`config.mk`:
```
export PLATFORM = asap7
export DESIGN_NAME = icache_miss_ctrl
export DESIGN_NICKNAME = d
export VERILOG_FILES = /design/src/rtl/icache_miss_ctrl.sv
export SDC_FILE = /design/constraint.sdc
export NUM_CORES = 1
export LEC_CHECK = 0
export ABC_AREA = 1
export BUFFER_PORTS_ARGS = -buffer_cell BUFx2_ASAP7_75t_R
export CAP_MARGIN = 0
export CELL_PAD_IN_SITES_DETAIL_PLACEMENT = 1
export CELL_PAD_IN_SITES_GLOBAL_PLACEMENT = 1
export CORE_ASPECT_RATIO = 1.1
export CORE_MARGIN = 1.5
export CORE_UTILIZATION = 47
export CORNER = TC
export CTS_BUF_LIST = BUFx2_ASAP7_75t_R BUFx4_ASAP7_75t_R BUFx8_ASAP7_75t_R
export DETAILED_ROUTE_END_ITERATION = 6
export PLACE_DENSITY_LB_ADDON = 0.1
export SLEW_MARGIN = 20
export SYNTH_ARGS = -nofsm -noshare
export SYNTH_HDL_FRONTEND = slang
export SYNTH_SLANG_ARGS = --single-unit
```
`constraint.sdc`:
```
# times in ps, capacitances in fF
create_clock -name clk -period 780 [get_ports clk]
set_input_delay 78 -clock clk [delete_from_list [all_inputs] [get_ports clk]]
set_output_delay 78 -clock clk [all_outputs]
set_load 2 [all_outputs]
```
`src/rtl/icache_miss_ctrl.sv`:
```
// Miss handler for the 4-set direct-mapped icache: hit detection, dirty victim
// write-back, 16-beat line refill and release of the fetch stage.
module icache_miss_ctrl #(
   parameter int TAG_W = 24,
   parameter int IDX_W = 2,
   parameter int BEATS = 16
) (
   input  logic                  clk,
   input  logic                  rst_n,
   input  logic                  lookup_valid,
   input  logic [31:0]           lookup_va,
   input  logic [TAG_W-1:0]      lookup_ptag,
   input  logic [TAG_W-1:0]      line_tag,
   input  logic [1:0]            line_meta,
   input  logic [BEATS*32-1:0]   line_data,
   output logic                  hit,
   output logic                  stall,
   output logic                  cache_read_enable,
   output logic                  cache_write_enable,
   output logic [31:0]           cache_va,
   output logic [TAG_W-1:0]      cache_ptag,
   output logic [31:0]           cache_write_data,
   output logic                  cache_valid_data,
   output logic                  cache_dirty_data,
   output logic                  mem_req,
   output logic                  mem_we,
   output logic [31:0]           mem_addr,
   output logic [31:0]           mem_wdata,
   input  logic                  mem_ack,
   input  logic [31:0]           mem_rdata
);

   localparam int BEAT_W = $clog2(BEATS);
   localparam int IDX_LO = BEAT_W + 2;
   localparam logic [BEAT_W-1:0] LAST_BEAT = BEAT_W'(BEATS - 1);

   typedef enum logic [1:0] {IDLE, WB, FILL, DONE} state_t;

   state_t                state, state_nxt;
   logic [BEAT_W-1:0]     beat, beat_nxt;
   logic [31:0]           va_q;
   logic [TAG_W-1:0]      ptag_q;
   logic [TAG_W-1:0]      victim_tag;
   logic [BEATS*32-1:0]   victim_data;
   logic [IDX_W-1:0]      idx_q;
   logic                  hit_c;
   logic                  miss;
   logic                  beat_done;

   assign idx_q     = va_q[IDX_LO +: IDX_W];
   assign hit_c     = (state == IDLE) & lookup_valid & line_meta[1] & (line_tag == lookup_ptag);
   assign miss      = (state == IDLE) & lookup_valid & ~hit_c;
   // mem_req is high in exactly these two states, so an ack elsewhere is ignored
   assign beat_done = ((state == WB) | (state == FILL)) & mem_ack;

   always_ff @(posedge clk or negedge rst_n) begin
      if (!rst_n) begin
         state <= IDLE;
         beat  <= '0;
      end else begin
         state <= state_nxt;
         beat  <= beat_nxt;
      end
   end

   // Miss context; only meaningful once a miss has been taken, so no reset needed
   always_ff @(posedge clk) begin
      if (miss) begin
         va_q        <= lookup_va;
         ptag_q      <= lookup_ptag;
         victim_tag  <= line_tag;
         victim_data <= line_data;
      end
   end

   always_comb begin
      state_nxt          = state;
      beat_nxt           = beat;
      hit                = 1'b0;
      stall              = 1'b1;
      cache_read_enable  = 1'b0;
      cache_write_enable = 1'b0;
      cache_va           = va_q;
      cache_ptag         = '0;
      cache_write_data   = '0;
      cache_valid_data   = 1'b0;
      cache_dirty_data   = 1'b0;
      mem_req            = 1'b0;
      mem_we             = 1'b0;
      mem_addr           = '0;
      mem_wdata          = '0;
      case (state)
         IDLE: begin
            cache_read_enable = 1'b1;
            cache_va          = lookup_va;
            hit               = hit_c;
            stall             = miss;
            beat_nxt          = '0;
            if (miss) state_nxt = (line_meta == 2'b11) ? WB : FILL;
         end
         WB: begin
            mem_req   = 1'b1;
            mem_we    = 1'b1;
            mem_addr  = {victim_tag, idx_q, beat, 2'b00};
            mem_wdata = victim_data[{beat, 5'b00000} +: 32];
            if (beat_done) begin
               beat_nxt = beat + 1'b1;
               if (beat == LAST_BEAT) state_nxt = FILL;
            end
         end
         FILL: begin
            mem_req  = 1'b1;
            mem_addr = {ptag_q, idx_q, beat, 2'b00};
            if (beat_done) begin
               // Valid only with the final word so a partial line never hits
               cache_write_enable = 1'b1;
               cache_va           = {va_q[31:IDX_LO], beat, 2'b00};
               cache_write_data   = mem_rdata;
               cache_ptag         = ptag_q;
               cache_valid_data   = (beat == LAST_BEAT);
               beat_nxt           = beat + 1'b1;
               if (beat == LAST_BEAT) state_nxt = DONE;
            end
         end
         DONE: begin
            state_nxt = IDLE;
         end
         default: begin
            state_nxt = IDLE;
         end
      endcase
   end

endmodule

```
==> results of run 1 <==
==> layer usage <==
layer	track usage [%]	wire (um)	up-vias
M5	4.69	710	6
M3	28.0	6190	1984
M4	6.71	1730	511
M1	-	-	11800
M7	0	0	-
M6	0	0	0
M2	31.1	4750	17200
==> synth_stat cells, types with 2 or more instances <==
library cell and count:
AO32x1 7, AOI21x1 162, OAI21x1 646, NOR2x1 136, OA21x2 111, BUFx3 62
BUFx4 7, AO21x1 226, DFFHQNx1 592, OAI22x1 32, AOI22x1 4, BUFx6f 6
BUFx2 169, XNOR2x2 3, AND3x1 7, NAND2x1 642, XOR2x2 6, OR3x1 131
AND2x2 67, BUFx5 2, BUFx4f 8, DFFASRHQNx1 6, INVx1 64
==> cell type report <==
class	count	area [um^2]	share of cell area [%]
Clock buffer	113	17.8	3.63
Clock inverter	13	0.816	0.166
Inverter	65	3.00	0.611
Multi-Input combinational cell	2185	220	44.7
Sequential cell	598	175	35.6
Tap cell	288	8.40	1.71
Tie cell	9	0.394	0.0801
Timing Repair Buffer	842	66.5	13.5
==> through the flow <==
step / total power [mW] / setup WS (ps) / std cells
global route: 5.43 / 97.8 / 4113
finish: 5.26 / 122 / 4113
global placement: 4.46 / 232 / 3968
CTS: 5.24 / 125 / 4098
floorplan: 4.01 / 408 / 3112
detailed placement: 4.49 / 230 / 3968
==> critical path: stages (launching register included) <==
cell and delay [ps]:
DFFASRHQNx1 83, BUFx3 81, NAND2x1 50, BUFx6f 72, NOR2x1 28, OR3x1 33, OA21x2 25, NAND2x1 19
AOI21x1 18, BUFx2 32
==> state kept, by name (all words and copies together), names as in the netlist <==
signal / flops
victim_tag: 24
state: 2
va_q: 32
beat: 4
ptag_q: 24
victim_data: 512
==> logic make-up (layout without fill, tap and decap cells) <==
logic type                after synthesis  in the layout  share of synthesized area [%]
AOI/OAI and AO/OA                    1189           1189                           31.5
and+or+nand+nor                       987            987                           20.7
DFF                                   598            598                           41.8
xor gates and xnor gates                9              9                          0.345
buffers and inverters                 320           1033                           5.65
other                                   2              9                         0.0209
==> final timing paths <==
check,start,to,slack (ps),depth (start not counted)
max,beat[0]$_DFFE_PN0P_,mem_wdata[11],122,9
min,line_data[331],victim_data[331]$_DFFE_PP_,7,3
max reg2reg,state[0]$_DFFE_PN0P_,victim_data[485]$_DFFE_PP_,208,10
min reg2reg,victim_data[485]$_DFFE_PP_,victim_data[485]$_DFFE_PP_,51,1
max in group asynchronous,rst_n,beat[2]$_DFFE_PN0P_,743,3
min in group asynchronous,rst_n,beat[3]$_DFFE_PN0P_,19,3
==> repair_timing <==
item,4_1_cts,5_1_grt
endpoints found under the hold margin,8,6
endpoints found under the setup margin,0,0
setup buffers,0,0
hold buffers,4,6
==> report_power, final <==
| group | internal, mW | switching [mW] |
|---|---|---|
| Clock | 0.434 | 0.333 |
| Sequential | 1.77 | 0.403 |
| Combinational | 0.988 | 1.33 |
| Total | 3.19 | 2.07 |
==> impl_metrics.ini, run 1 <==
[clock_tree]
cts_tree = built
cts.sink_count = 598
htreeDepth = 3
numCtsBuffers = 72
clockBufferDepth = 3
cts-resized-gates = 0
path_clk_slew_ps = 15
insertion_delay_ps = 92
root_buffer = BUFx8

[drt]
dr.pass1.iters = 6
viasPerCell = 7.65
drt-total-wl_um = 13400
antenna_left = 0
drc = 0
vias = 31500
drt_iter0_drc = 620
wl_per_cell_um = 3.25

[min_path]
hold_class = primary input to flop

[final_layout]
fin_nets = 4403
post-route-util_pct = 55.7
antenna_cells = 0
fill_cells = 6191
layout_common_cells = 815 x BUFx2, 646 x OAI21x1, 642 x NAND2x1
final_common_cell = BUFx2
syn_to_final_growth_pct = 17.5
drive_above_1_share_pct = 30.4
design_area_um2 = 491

[placement]
dp_hpwl_um = 10500
place_area_um2 = 468
io_buffers = 786
place.gp.congestion = 0.608

[timing]
rsz0062_at_grt = no
fin_crit_sh_pct = 84.3
setup_viol = 0
holdWs_ps = 7.43
slew_headroom_pct = 24.8
hold_viol_final = 0
finalSetupTns_ps = 0
worstMarginPinSlew_ps = 241
finClkSkew_ps = 5.30
slew_violations = 0
fmax_mhz = 1520
period_needed_ps = 658

[synth]
synth.avg_cell_area_um2 = 0.135
yosys_warnings = 1
synthTopCellsByArea = DFFHQNx1 41%, OAI21x1 18%, NAND2x1 13%
netlist_instances = 3105
synth_top_area_share_pct = 41.3
synth.largest_area_cell = DFFHQNx1
async_flop_share_pct = 1.00
synthFlopType = DFFHQNx1
yosys_register_bits = 598
ys_seq_area_share_pct = 41.8
synth_cell_type_count = 32
netlist_area_um2 = 418

[worst_setup_path]
crit_arrival_ps = 580
crit_fanout = 81
crit_path_end_kind = output port
start_kind = flop
crit_type = flop to output port
cp.required_ps = 702

[outcome]
status = completed

[pwr]
p_per_area_nw_per_um2 = 10700
peakVddDrop_mv = 2.99
leakage_nw = 418

[global_route]
grt_pass1_vias = 29700
grt_pass1_wl_um = 19000
track_usage_pct = 14.4
grt_start_max_net_pins = 132
gr-total-overflow = 0

[floorplan]
fp.dieH_um = 34.3
die_w_um = 31.4
design.core.area_um2 = 882
rows = 115
io_pins = 790
die-area_um2 = 1080
start_util_pct = 47.4

[flow_run]
drv_cap = 0
Power figures use the tool's default switching activity.
==> run 2: changes to the inputs <==
--- a/config.mk
+++ b/config.mk
@@ -12,7 +12,7 @@
 export CELL_PAD_IN_SITES_GLOBAL_PLACEMENT = 1
 export CORE_ASPECT_RATIO = 1.1
 export CORE_MARGIN = 1.5
-export CORE_UTILIZATION = 47
+export CORE_UTILIZATION = 40
 export CORNER = TC
 export CTS_BUF_LIST = BUFx2_ASAP7_75t_R BUFx4_ASAP7_75t_R BUFx8_ASAP7_75t_R
 export DETAILED_ROUTE_END_ITERATION = 6
==> constraint.sdc (replaced) <==
# times in ps, capacitances in fF
create_clock -name clk -period 590 [get_ports clk]
set_input_delay 59 -clock clk [delete_from_list [all_inputs] [get_ports clk]]
set_output_delay 59 -clock clk [all_outputs]
set_load 2 [all_outputs]
==> run 2 against run 1 <==
Design area rose by 13%. Setup slack lost 89 ps. Critical path depth down 1. Clock-buffer cell count rose by 6. Wire length increased by 13%. Critical endpoint is now mem_wdata[5]. Largest cell class unchanged.
==> impl_metrics.ini, run 2 (synthesis gave the netlist of run 1 again) <==
[drt]
vias = 35900
wl_m4_um = 1500
wl_m3_um = 7410
drt_iter0_drc = 574
viasPerCell = 7.12
dr.pass1.iters = 5
antenna_left = 0
wirelength_m2_um = 5440
drc = 0
drt-total-wl_um = 15200
wl_per_cell_um = 3.01

[final_layout]
top_register = victim_data
layout_common_cells = 1712 x BUFx2, 646 x OAI21x1, 642 x NAND2x1
drive_above_1_share_pct = 43.6
syn_to_final_growth_pct = 32.7
fin_nets = 5295
fill_cells = 7520
largest_reg_flops = 512
top_regs = victim_data (512), va_q (32)
final_common_cell = BUFx2
antenna_cells = 0

[worst_setup_path]
crit_path_end = mem_wdata[5]
worst-path-buf-inv = 2
crit_path_end_kind = output port
r2r_slack_ps = 147
critical-path-max-stage-delay_ps = 95
startpoint = beat[0]$_DFFE_PN0P_
r2r_start = state[1]$_DFFE_PN0P_
path_cells = BUFx3, AO21x1, AO21x1, OA21x2, AOI21x1, OAI21x1, AOI21x1, BUFx2
crit_type = flop to output port
cp.depth = 8
start_kind = flop
rr_endpoint = victim_data[294]$_DFFE_PP_
crit_slowest_cell = BUFx3
crit_arrival_ps = 498
cp_top_family = compound AO/OA/AOI/OAI gates
cp.required_ps = 531
rr_worst_depth = 10
crit_fanout = 77

[flow_run]
drv_cap = 0

[global_route]
grt_pass1_vias = 34500
gr-total-overflow = 0
grt_start_max_net_pins = 116
grt_pass1_wl_um = 21400
track_usage_pct = 13.9

[pwr]
switching_share_pct = 39.7
p_int_mw = 4.27
p_sw_mw = 2.81
p_comb_share_pct = 44.7
seq_power_share_pct = 40.8
power_frac_clock_pct = 14.5
leakage_nw = 472
p_per_area_nw_per_um2 = 12800
peakVddDrop_mv = 4.46
p_total_mw = 7.08

[outcome]
status = completed

[timing]
setup_viol = 0
fin_crit_sh_pct = 94.4
finalSetupTns_ps = 0
rsz0062_at_grt = no
hold_viol_final = 0
slew_headroom_pct = 25.4
fmax_mhz = 1800
finClkSkew_ps = 6.68
period_needed_ps = 557
worstMarginPinSlew_ps = 239
slew_violations = 0

[placement]
dp_hpwl_um = 10500
place.gp.congestion = 0.602
io_buffers = 786

[clock_tree]
insertion_delay_ps = 93
clockBufferDepth = 3
cts_tree = built
root_buffer = BUFx8
numCtsBuffers = 75
cts_setup_buffers = 0
htreeDepth = 3
cts.sink_count = 598
path_clk_slew_ps = 16

[floorplan]
die-area_um2 = 1250
fp.dieH_um = 36.9
start_util_pct = 40.3
die_w_um = 33.8
rows = 125
design.core.area_um2 = 1040
io_pins = 790

[min_path]
holdCritStartpoint = line_data[84]
hold_class = primary input to flop
-- run 2: cell types whose count changed in the layout (fill, tap and decap cells not counted) --
cell    change
BUFx3       +5
BUFx6f      +4
INVx2       -3
BUFx8       -4
BUFx10      +1
BUFx24      -8
INVx3       +4
BUFx2     +897
INVx4       +1
-- run 2: worst min path at each step --
stage,to,cells after the start
CTS,victim_data[164]$_DFFE_PP_,3
global placement,victim_data[507]$_DFFE_PP_,1
floorplan,beat[0]$_DFFE_PN0P_,0
global route,victim_data[482]$_DFFE_PP_,4
finish,victim_data[84]$_DFFE_PP_,4
detailed placement,victim_data[485]$_DFFE_PP_,1
-- run 2: worst register-to-register path, stage by stage (launching register included) --
cell and delay [ps]:
DFFASRHQNx1 91, AND2x4 39, NAND2x2 13, NOR2x1 13
NAND2x1 14, NOR3x1 20, AOI21x1 21, BUFx3 43
BUFx10 54, NAND2x1 98, OAI21x1 15
-- run 2: power by group through the flow --
| stage | logic [mW] | clock network (mW) | registers, mW |
|---|---|---|---|
| after CTS | 3.13 | 1.03 | 2.88 |
| after global placement | 3.00 | 0 | 2.92 |
| after floorplan | 2.48 | 0 | 2.83 |
| after detailed placement | 3.03 | 0 | 2.92 |
| final | 3.17 | 1.03 | 2.89 |
| after global routing | 3.31 | 1.07 | 2.93 |
-- run 2: final cells by class --
cell class                 instances  area (um^2)  share of cell area (%)
clock buffer                     119         17.9                    3.22
clock inverter                    15         1.02                   0.184
inverter                          65         3.00                   0.541
multi-input combinational       2185          220                    39.6
sequential                       598          175                    31.5
tap                              313         9.13                    1.64
tie                                9        0.394                  0.0709
timing repair buffer            1731          129                    23.2
-- run 2: metrics by stage --
step                      cell area [um^2]  util, %  hold WS, ps  cells  setup slack [ps]
final                                  555     53.4         6.70   5035              32.9
after global placement                 470     45.3         50.4   4003               152
after floorplan                        419        -         37.8   3112               246
after detailed placement               470     45.3         51.2   4003               151
after CTS                              549     52.9        -13.6   4965              44.7
after global routing                   555     53.4       -0.152   5035              19.7
-- run 2: metal layers --
metal / track usage [%] / up-vias
M1: - / 13500
M3: 28.7 / 2163
M2: 29.6 / 19600
M4: 4.78 / 559
M5: 4.58 / 2
M7: 0 / -
M6: 0 / 0
-- run 2: timing repair --
action	CTS	global route
endpoints found under the hold margin	586	69
resized for setup	0	0
hold buffers	828	69
==> run 3: changes to the inputs <==
--- a/config.mk
+++ b/config.mk
@@ -8,15 +8,13 @@
 export ABC_AREA = 1
 export BUFFER_PORTS_ARGS = -buffer_cell BUFx2_ASAP7_75t_R
 export CAP_MARGIN = 0
-export CELL_PAD_IN_SITES_DETAIL_PLACEMENT = 1
-export CELL_PAD_IN_SITES_GLOBAL_PLACEMENT = 1
 export CORE_ASPECT_RATIO = 1.1
 export CORE_MARGIN = 1.5
-export CORE_UTILIZATION = 40
+export CORE_UTILIZATION = 51
 export CORNER = TC
 export CTS_BUF_LIST = BUFx2_ASAP7_75t_R BUFx4_ASAP7_75t_R BUFx8_ASAP7_75t_R
 export DETAILED_ROUTE_END_ITERATION = 6
-export PLACE_DENSITY_LB_ADDON = 0.1
+export PLACE_DENSITY = 0.8
 export SLEW_MARGIN = 20
 export SYNTH_ARGS = -nofsm -noshare
 export SYNTH_HDL_FRONTEND = slang
==> run 3 against run 2 <==
Via count down 1.2%. Combinational power hardly changed. Largest power group unchanged. Clock power is 3% lower.
==> impl_metrics.ini, run 3 (synthesis gave the netlist of run 1 again) <==
[outcome]
status = completed

[worst_setup_path]
crit_type = flop to output port
cp_common_cell = NAND2x1
crit_fanout = 89
critical-path-max-stage-delay_ps = 75
crit_arrival_ps = 502
path_cells = INVx4, NAND2x1, BUFx6f, NOR2x1, OR3x1, OA21x2, NAND2x1, AOI21x1, BUFx2
crit_slowest_cell = DFFASRHQNx1
cp.required_ps = 531
start_kind = flop
cp_top_family = buffers and inverters
crit_path_end_kind = output port
worst-path-buf-inv = 3

[timing]
hold_viol_final = 0
slew_headroom_pct = 9.84
holdWs_ps = 5.90
fin_crit_sh_pct = 95.1
setup_viol = 0
finClkSkew_ps = 5.04
worstMarginPinSlew_ps = 289
slew_violations = 0
finalSetupTns_ps = 0
fmax_mhz = 1780
rsz0062_at_grt = no
period_needed_ps = 561

[floorplan]
design.core.area_um2 = 810
rows = 110
fp.dieH_um = 33.0
io_pins = 790
die_w_um = 30.3
start_util_pct = 51.6
die-area_um2 = 1000

[clock_tree]
htreeDepth = 3
numCtsBuffers = 72
clockBufferDepth = 3
insertion_delay_ps = 91
cts_tree = built
root_buffer = BUFx8
path_clk_slew_ps = 16
cts-resized-gates = 0
cts.sink_count = 598

[pwr]
p_int_mw = 4.26
p_per_area_nw_per_um2 = 12800
p_sw_mw = 2.76
p_comb_share_pct = 45.0
leakage_nw = 469
seq_power_share_pct = 40.8
peakVddDrop_mv = 5.93
switching_share_pct = 39.3
power_frac_clock_pct = 14.2

[placement]
dp_hpwl_um = 9260
place.gp.congestion = 0.587
io_buffers = 786

[final_layout]
layout_common_cells = 1593 x BUFx2, 646 x OAI21x1, 642 x NAND2x1
antenna_cells = 0
fin_nets = 5186
fill_cells = 3554
syn_to_final_growth_pct = 30.9
drive_above_1_share_pct = 42.2
final_common_cell = BUFx2
top_register = victim_data
top_regs = victim_data (512), va_q (32)
largest_reg_flops = 512

[drt]
vias = 35400
drt-total-wl_um = 13200
antenna_left = 0
dr.pass1.iters = 4
wl_m4_um = 1780
drt_iter0_drc = 840
viasPerCell = 7.26
wl_per_cell_um = 2.70
wl_m3_um = 6200
drc = 0
wirelength_m2_um = 4460

[flow_run]
drv_cap = 0

[global_route]
grt_pass1_wl_um = 19400
grt_pass1_vias = 33000
grt_start_max_net_pins = 117
track_usage_pct = 15.4
gr-total-overflow = 0

[min_path]
hold_class = primary input to flop
-- run 3: per-stage QoR --
step | util (%) | instance area, um^2 | instances | worst slack [ps] | total power, mW
6_report | 67.6 | 547 | 4881 | 28.6 | 7.02
5_1_grt | 67.6 | 547 | 4881 | 8.02 | 7.22
4_1_cts | 67.5 | 546 | 4876 | 26.7 | 6.96
3_5_place_dp | 58.1 | 471 | 3973 | 130 | 5.91
3_3_place_gp | 58.1 | 471 | 3973 | 129 | 5.88
2_1_floorplan | - | 419 | 3112 | 246 | 5.30
-- run 3: worst paths after layout --
kind,from,endpoint,slack [ps],cells past startpoint
min in group asynchronous,rst_n,state[1]$_DFFE_PN0P_,14,4
min reg2reg,victim_data[360]$_DFFE_PP_,victim_data[360]$_DFFE_PP_,51,1
min,line_data[67],victim_data[67]$_DFFE_PP_,6,4
max in group asynchronous,rst_n,beat[1]$_DFFE_PN0P_,557,4
max,beat[1]$_DFFE_PN0P_,mem_wdata[8],29,9
max reg2reg,state[0]$_DFFE_PN0P_,victim_data[395]$_DFFE_PP_,90,9
-- run 3: worst register-to-register path: cells and delay by family (launching register included) --
family	cells	stage delay (ps)
AO/OA/AOI/OAI	2	88
buffers and inverters	1	73
AND/OR/NAND/NOR	6	222
flip-flops	1	95
-- run 3: power groups by stage --
stage	Sequential (mW)	Combinational (mW)	Clock, mW
global route	2.90	3.29	1.04
detailed placement	2.90	3.01	0
global placement	2.89	2.99	0
CTS	2.85	3.11	0.993
floorplan	2.83	2.48	0
finish	2.86	3.16	0.995
-- run 3: area by class of cell --
type | count | area [um^2] | area share (%)
clock buffer | 111 | 17.0 | 3.10
clock inverter | 12 | 1.74 | 0.317
inverter | 65 | 3.00 | 0.549
multi-input combinational | 2185 | 220 | 40.1
sequential | 598 | 175 | 31.9
tap | 276 | 8.05 | 1.47
tie | 9 | 0.394 | 0.0719
timing repair buffer | 1625 | 123 | 22.4
-- run 3: repair_timing --
item	4_1_cts	5_1_grt
setup buffers	0	0
hold buffers	780	3
hold endpoints to repair	585	3
setup endpoints to repair	0	0
-- run 3: metal layers --
layer	vias up	part of all wire, %	track usage [%]
M1	13300	-	-
M2	18700	34	33.6
M3	2792	47	30.8
M4	583	13	5.87
M5	4	5.7	5.25
M6	2	0	0
M7	-	0.061	0.0837
